--- src/rtl/cache_arbiter_pkg.sv ---
// Shared types for the two-port cache arbiter: FSM states, owner encoding and
// the latched request record presented to the cache.
package cache_arbiter_pkg;

  typedef enum logic [1:0] {
    Idle    = 2'd0,
    Setup   = 2'd1,
    Access  = 2'd2,
    Release = 2'd3
  } state_e;

  localparam logic OWNER_INSTRUCTION = 1'b0;
  localparam logic OWNER_DATA        = 1'b1;

  typedef struct packed {
    logic [31:0] address;
    logic [31:0] data;
    logic [3:0]  we;
  } req_t;

  // Round-robin pick: a tie goes to the port that was not served last.
  function automatic logic rr_pick(input logic i_req, input logic d_req,
                                   input logic last_owner);
    return (i_req && d_req) ? ~last_owner : d_req;
  endfunction

endpackage

--- src/rtl/cache_arbiter.sv ---
// Shares one cache between the instruction-fetch and data ports. Every access
// runs Idle -> Setup -> Access -> Release from a latched request register.
module cache_arbiter
  import cache_arbiter_pkg::*;
(
  input  logic        clk,
  input  logic        rst_n,
  input  logic        i_enable,
  input  logic [31:0] i_address,
  output logic [31:0] i_data_out,
  output logic        i_data_out_ready,
  output logic        i_busy,
  input  logic        d_enable,
  input  logic [31:0] d_address,
  input  logic [31:0] d_data_in,
  input  logic [3:0]  d_write_enable,
  output logic [31:0] d_data_out,
  output logic        d_data_out_ready,
  output logic        d_busy,
  output logic        cache_enable,
  output logic [31:0] cache_address,
  output logic [31:0] cache_data_in,
  output logic [3:0]  cache_write_enable,
  input  logic [31:0] cache_data_out,
  input  logic        cache_data_out_ready,
  input  logic        cache_busy
);

  state_e state;
  req_t   req;
  logic   owner;
  logic   last_owner;
  logic   dropped;

  logic   grant_any;
  logic   grant_owner;
  logic   owner_en;
  logic   served;
  logic   i_served;
  logic   d_served;

  always_comb begin
    grant_any   = i_enable | d_enable;
    grant_owner = rr_pick(i_enable, d_enable, last_owner);
  end

  always_ff @(posedge clk or negedge rst_n) begin
    if (!rst_n) begin
      state      <= Idle;
      req        <= '0;
      owner      <= OWNER_INSTRUCTION;
      last_owner <= OWNER_DATA;
      dropped    <= 1'b0;
    end else begin
      case (state)
        Idle: begin
          if (grant_any) begin
            owner   <= grant_owner;
            dropped <= 1'b0;
            if (grant_owner == OWNER_DATA)
              req <= '{address: d_address, data: d_data_in, we: d_write_enable};
            else
              req <= '{address: i_address, data: 32'h0, we: 4'h0};
            state   <= Setup;
          end
        end
        Setup: state <= Access;
        Access: begin
          // A line fill or eviction must run to completion even if the owner
          // walks away; remember that so its result is never delivered.
          if (!owner_en) dropped <= 1'b1;
          if (!cache_busy) begin
            last_owner <= owner;
            state      <= Release;
          end
        end
        Release: state <= Idle;
        default: state <= Idle;
      endcase
    end
  end

  always_comb begin
    cache_enable       = (state == Access);
    cache_address      = req.address;
    cache_data_in      = req.data;
    cache_write_enable = cache_enable ? req.we : 4'h0;
  end

  always_comb begin
    owner_en = (owner == OWNER_DATA) ? d_enable : i_enable;
    served   = cache_enable && owner_en && !dropped;
    i_served = served && (owner == OWNER_INSTRUCTION);
    d_served = served && (owner == OWNER_DATA);

    i_busy           = i_served ? cache_busy : i_enable;
    i_data_out_ready = i_served & cache_data_out_ready;
    i_data_out       = cache_data_out;

    d_busy           = d_served ? cache_busy : d_enable;
    d_data_out_ready = d_served & cache_data_out_ready;
    d_data_out       = cache_data_out;
  end

endmodule

--- config.mk ---
export PLATFORM = asap7
export DESIGN_NAME = cache_arbiter
export DESIGN_NICKNAME = d
export VERILOG_FILES = /design/src/rtl/cache_arbiter_pkg.sv /design/src/rtl/cache_arbiter.sv
export SDC_FILE = /design/constraint.sdc
export NUM_CORES = 1
export LEC_CHECK = 0
export ABC_AREA = 1
export BUFFER_PORTS_ARGS = -buffer_cell BUFx4_ASAP7_75t_R
export CORE_ASPECT_RATIO = 0.8
export CORE_UTILIZATION = 35
export CORNER = TC
export DETAILED_ROUTE_END_ITERATION = 8
export MAX_ROUTING_LAYER = M5
export PLACE_DENSITY = 0.68
export SLEW_MARGIN = 20
export SYNTH_ARGS = -nofsm -noshare
export SYNTH_HDL_FRONTEND = slang
export SYNTH_SLANG_ARGS = --single-unit
--- constraint.sdc ---
# times in ps, capacitances in fF
create_clock -name clk -period 210 [get_ports clk]
set_input_delay 21 -clock clk [delete_from_list [all_inputs] [get_ports clk]]
set_output_delay 21 -clock clk [all_outputs]
set_load 2 [all_outputs]
==> results of run 1 <==
## placed cells by master (no fill, tap or decap), types with 4 or more instances in the layout
| cell | Yosys | routed |
|---|---|---|
| BUFx2 | 145 | 205 |
| INVx3 | 0 | 6 |
| DFFASRHQNx1 | 73 | 73 |
| BUFx3 | 4 | 18 |
| BUFx4 | 0 | 179 |
| BUFx4f | 0 | 9 |
| BUFx6f | 0 | 27 |
| AO22x2 | 0 | 34 |
| TIEHIx1 | 1 | 73 |
| BUFx12f | 0 | 7 |
| NAND2x1 | 7 | 4 |
| INVx1 | 75 | 74 |
| NOR2x1 | 39 | 37 |
| OAI21x1 | 36 | 36 |
| OAI22x1 | 33 | 33 |
## layer usage
layer	vias up	global-route usage, %	share of wire (%)
M2	2866	19.06	35
M6	0	-	0
M4	161	4.809	13
M3	451	15.89	48
M1	2010	-	-
M5	0	2.120	3.9
M7	-	-	0
## how the worst max path moves through the flow
stage                     depth (start not counted)  slack, ps                      endpoint
after floorplan                                   4        -20              i_data_out_ready
after detailed placement                          6        -15  cache_address[7]$_DFFE_PN0P_
after CTS                                         6        -69                        d_busy
after global placement                            6        -12  cache_address[4]$_DFFE_PN0P_
after global routing                              6        -77                        i_busy
final                                             6        -63                        i_busy
## tightest hold or removal path: stages
cell	delay (ps)
BUFx4	20
BUFx3	17
OAI21x1	9
NOR2x1	11
OAI22x1	9
## stage by stage
stage | power, mW | std cells | setup slack, ps | utilization, % | area (µm²)
after global placement | 2.013 | 677 | -11.84 | 45.39 | 77.68
final | 2.623 | 922 | -62.88 | 57.94 | 99.17
after detailed placement | 2.026 | 677 | -14.88 | 45.39 | 77.68
after CTS | 2.528 | 855 | -68.56 | 54.59 | 93.43
after floorplan | 1.734 | 533 | -20.33 | - | 65.42
after global routing | 2.715 | 922 | -77.38 | 57.94 | 99.17
## area by class of cell
type / count / area (µm²)
fill: 719 / 71.98
multi-input combinational: 161 / 20.06
clock buffer: 10 / 1.094
timing repair buffer: 436 / 40.69
inverter: 77 / 3.441
tap: 86 / 2.508
clock inverter: 6 / 0.5103
sequential: 73 / 27.67
tie: 73 / 3.193
## flip-flops by register name (all words and copies together) (netlist names)
name	count
cache_address	32
cache_data_in	32
req	4
state	2
dropped	1
last_owner	1
owner	1
## repair_timing
| item | in CTS | in global routing |
|---|---|---|
| hold endpoints to repair | 116 | 30 |
| setup buffers | 7 | 9 |
| hold buffers | 144 | 60 |
| pin swaps | 3 | 11 |
| gates cloned | 11 | 4 |
| resized for setup | 61 | 39 |
| setup endpoints to repair | 78 | 79 |
## cell families (layout without fill, tap and decap cells)
kind of cell / Yosys count / count (layout) / synth area share (%)
AO/OA/AOI/OAI: 111 / 111 / 23.85
XOR/XNOR: 1 / 1 / 0.2616
buffers and inverters: 226 / 529 / 23.35
flip-flops: 73 / 73 / 45.14
other: 1 / 73 / 0.07134
AND/OR/NAND/NOR: 49 / 49 / 7.325
## report_power, final
group | internal (mW) | switching (mW) | leakage [nW]
Sequential | 0.672 | 0.123 | 12.1
Clock | 0.107 | 0.157 | 1.90
Combinational | 0.865 | 0.700 | 67.0
==> results_dict.tcl, run 1 <==
set metrics [dict create \
    cap_violations 0 \
    r2r-start "state[0]$_DFFE_PN0P_" \
    routedWlPerCell_um 1.905 \
    synth-warning-count 1 \
    period_minus_slack_ps 272.9 \
    endpoint_kind "primary output" \
    fin_hold_ws_ps 7.343 \
    drt_iter0_markers 90 \
    die_area_um2 232.4 \
    start_util_pct 35.82 \
    m2Wirelength_um 618 \
    slowest_stage "DFFASRHQNx1" \
    cts_tree "built" \
    grt_pass1_vias 4965 \
    status "finished with violations" \
    final_nets 969 \
    clock-skew-final_ps 3.725 \
    setup_viol 79 \
    r2r_cells 7 \
    grt_max_degree 36 \
    slew_headroom_pct 74.59 \
    synth_commonest_cells "145 x BUFx2, 75 x INVx1, 73 x DFFASRHQNx1" \
    antenna_cells 0 \
    hold_viol 0 \
    port_buffers 178 \
    hold_path.startpoint "i_enable" \
    grt_overflow 0 \
    holdPathStages 5 \
    htreeDepth 3 \
    dr.pass1.iters 4 \
    drive_gt1_share_pct 59.69 \
    synth_ff_type "DFFASRHQNx1" \
    postSynth.asyncResetShare_pct 100.0 \
    cp-start-kind "flip-flop" \
    grt_pass1_wl_um 2548 \
    path_clk_slew_ps 24 \
    synth_top_area_share_pct 45.14 \
    synth.most_common_cell "BUFx2" \
    core_um2 171.2 \
    period_share_pct 129.9 \
    cp_max_fo 3 \
    worst_slack_ps -62.88 \
    num_rows 43 \
    syn_inst 461 \
    worst_path_dominant_cell_family "flip-flops" \
    dpl.hpwl_um 1095 \
    die_width_um 16.80 \
    wl_um 1756 \
    drc_errors 0 \
    ys_top_cells_by_area "DFFASRHQNx1 45%, BUFx2 17%, OAI22x1 7.8%" \
    synth_seq_area_share_pct 45.14 \
    critPathKind "flip-flop to primary output" \
    ys_seq_elements 73 \
    gp_congestion 0.5992 \
    r2r_slack_ps -38 \
    path_cells "INVx1, NAND2x1, AOI21x1, NAND3x1, OAI21x1, BUFx4f" \
    synth.distinct_cells 18 \
    fin_setup_tns_ps -2491 \
    worstHoldEndpoint "dropped$_DFFE_PN0P_" \
    hold_path.class "input pin to flip-flop" \
    peakVddDrop_v 0.01254 \
    synth_area_um2 61.31 \
    reg2reg_to "cache_address[30]$_DFFE_PN0P_" \
    clk_path_buf_depth 2 \
    wl_m4_um 233 \
    via_per_inst 5.952 \
    startpoint "owner$_DFFE_PN0P_" \
    yosysTopAreaCell "DFFASRHQNx1" \
    violations "negative setup slack" \
    root_buffer "BUFx4" \
    clock_latency_ps 63 \
    dr_wl_m3_um 836 \
    die_h_um 13.84 \
    crit_buf_inv 2 \
    cts.sinks 73 \
    vias 5488 \
    slew_viol_final 0 \
    tightest_slew_ps 81.31 \
    max_freq_ghz 3.665 \
    grtUsageTotal_pct 11.07 \
    p_per_area_mw_per_mm2 26450 \
    leakagePower_nw 81.04 \
    syn_to_final_growth_pct 61.76 \
    ant_nets 0 \
    rsz0062_at_grt "true" \
    avgSynthCellArea_um2 0.1330 \
    critPathArrivalTime_ps 252 \
    required_ps 189 \
    crit_path_max_incr_delay_ps 72 \
    num_io_pins 275 \
    cts_buffers 9 \
]
No activity file was read; power rests on OpenSTA's default activity.
==> run 2: changes to the inputs <==
Settings changed: CELL_PAD_IN_SITES_DETAIL_PLACEMENT from default to 1, CELL_PAD_IN_SITES_GLOBAL_PLACEMENT from default to 1, CORE_ASPECT_RATIO 0.8 to default, CORE_UTILIZATION 35 to 31, PLACE_DENSITY 0.68 to default, PLACE_DENSITY_LB_ADDON from default to 0.1.
==> run 2 against run 1 <==
Compared with the run above: global-route usage decreased by 0.28 points; maximum frequency increased by 0.18%; sequential cell count unchanged; the run still ends with negative setup slack unresolved; design area increased by 0.28%; non-clock buffer count decreased by 2; critical path type unchanged; hold slack got worse by 0.57 ps.
==> results_dict.tcl, run 2 (synthesis gave the netlist of run 1 again) <==
set metrics [dict create \
    peakVddDrop_v 0.005872 \
    root_buffer "BUFx4" \
    m3_usage_pct 16.14 \
    m2Wirelength_um 699 \
    status "finished with violations" \
    critPathArrivalTime_ps 251 \
    dr.pass1.iters 4 \
    r2r-start "state[0]$_DFFE_PN0P_" \
    wl_um 1842 \
    dr_wl_m3_um 872 \
    drt_iter0_markers 41 \
    clock-skew-final_ps 3.367 \
    setup_viol 79 \
    hold_viol 0 \
    path_clk_slew_ps 24 \
    m4_usage_pct 3.554 \
    startpoint "state[0]$_DFFE_PN0P_" \
    required_ps 189 \
    cap_violations 0 \
    fin_hold_ws_ps 6.774 \
    num_io_pins 275 \
    p_total_mw 2.613 \
    drive_gt1_share_pct 60.19 \
    final_nets 967 \
    clock_latency_ps 63 \
    critPathKind "flip-flop to primary output" \
    core_um2 192.6 \
    gp_congestion 0.5893 \
    antenna_cells 0 \
    hold_path.startpoint "i_enable" \
    num_rows 51 \
    max_freq_ghz 3.671 \
    layout_common_cells "204 x BUFx2, 179 x BUFx4, 73 x DFFASRHQNx1, 73 x TIEHIx1, 72 x INVx1" \
    routedWlPerCell_um 1.968 \
    cts_buffers 9 \
    p_per_area_mw_per_mm2 26280 \
    die_h_um 16.06 \
    vias 5370 \
    cp_max_fo 4 \
    via_per_inst 5.737 \
    hold_path.class "input pin to flip-flop" \
    cts_tree "built" \
    ant_nets 0 \
    use_m2_pct 17.58 \
    die_width_um 16.06 \
    endpoint_kind "primary output" \
    slew_viol_final 0 \
    grt_pass1_vias 5248 \
    start_util_pct 31.83 \
    cp-start-kind "flip-flop" \
    mostFrequentLayoutCell "BUFx2" \
    violations "negative setup slack" \
    clk_path_buf_depth 2 \
    leakagePower_nw 80.66 \
    worst_slack_ps -62.39 \
    grt_max_degree 30 \
    slew_headroom_pct 53.71 \
    drc_errors 0 \
    dpl.hpwl_um 1122 \
    r2r_slack_ps -37 \
    grt_pass1_wl_um 2721 \
    period_share_pct 129.7 \
    period_minus_slack_ps 272.4 \
    htreeDepth 3 \
    port_buffers 178 \
    grt_overflow 0 \
    die_area_um2 258.0 \
    syn_to_final_growth_pct 62.21 \
    busiest_layer "M2" \
    wl_m4_um 165 \
    cts.sinks 73 \
    rsz0062_at_grt "true" \
    tightest_slew_ps 148.1 \
    grtUsageTotal_pct 10.78 \
]
[run 2: final timing paths]
kind | end | cells after the start
max | d_data_out_ready | 5
min reg2reg | cache_address[11]$_DFFE_PN0P_ | 1
min | dropped$_DFFE_PN0P_ | 5
max reg2reg | cache_data_in[17]$_DFFE_PN0P_ | 7
max in group asynchronous | last_owner$_DFFE_PN1P_ | 4
min in group asynchronous | cache_data_in[11]$_DFFE_PN0P_ | 4
[run 2: timing repair]
item	in CTS	in global routing
hold buffers	148	56
pin swaps	11	17
setup buffers	17	6
endpoints found under the hold margin	98	28
gates resized for setup	64	39
gates cloned	13	0
endpoints found under the setup margin	79	79
[run 2: cell type report]
cell class	count	area, µm²
tap	102	2.974
fill	1386	93.14
multi-input combinational	161	20.19
clock inverter	6	0.4957
tie	73	3.193
sequential	73	27.67
timing repair buffer	434	40.36
inverter	77	3.441
clock buffer	10	1.123
[run 2: power breakdown]
group	total [mW]	leakage (nW)	internal [mW]	switching (mW)
sequential	0.797	12.1	0.672	0.125
combinational	1.55	66.6	0.853	0.693
clock	0.270	1.94	0.110	0.160
[run 2: critical path, cell delays in order, from the launching register on]
cell	delay (ps)
DFFASRHQNx1	73
NAND2x2	27
AOI21x1	22
NAND3x1	23
NOR2x1	19
BUFx4f	22
[run 2: through the flow]
stage	setup TNS (ps)	cells	util [%]	instance area, µm²	setup slack (ps)
after floorplan	-993.5	533	-	65.42	-20.33
after global placement	-889.8	690	40.41	77.83	-16.46
after detailed placement	-1101	690	40.41	77.83	-20.84
after CTS	-2515	882	49.39	95.12	-67.29
after global routing	-3372	936	51.64	99.45	-77.26
final	-2679	936	51.64	99.45	-62.39
[run 2: per-layer routing]
| metal | vias to the layer above | part of all wire (%) |
|---|---|---|
| M4 | 175 | 9.0 |
| M2 | 2898 | 38 |
| M6 | 0 | 0 |
| M1 | 2006 | - |
| M7 | - | 0 |
| M5 | 0 | 5.7 |
| M3 | 291 | 47 |
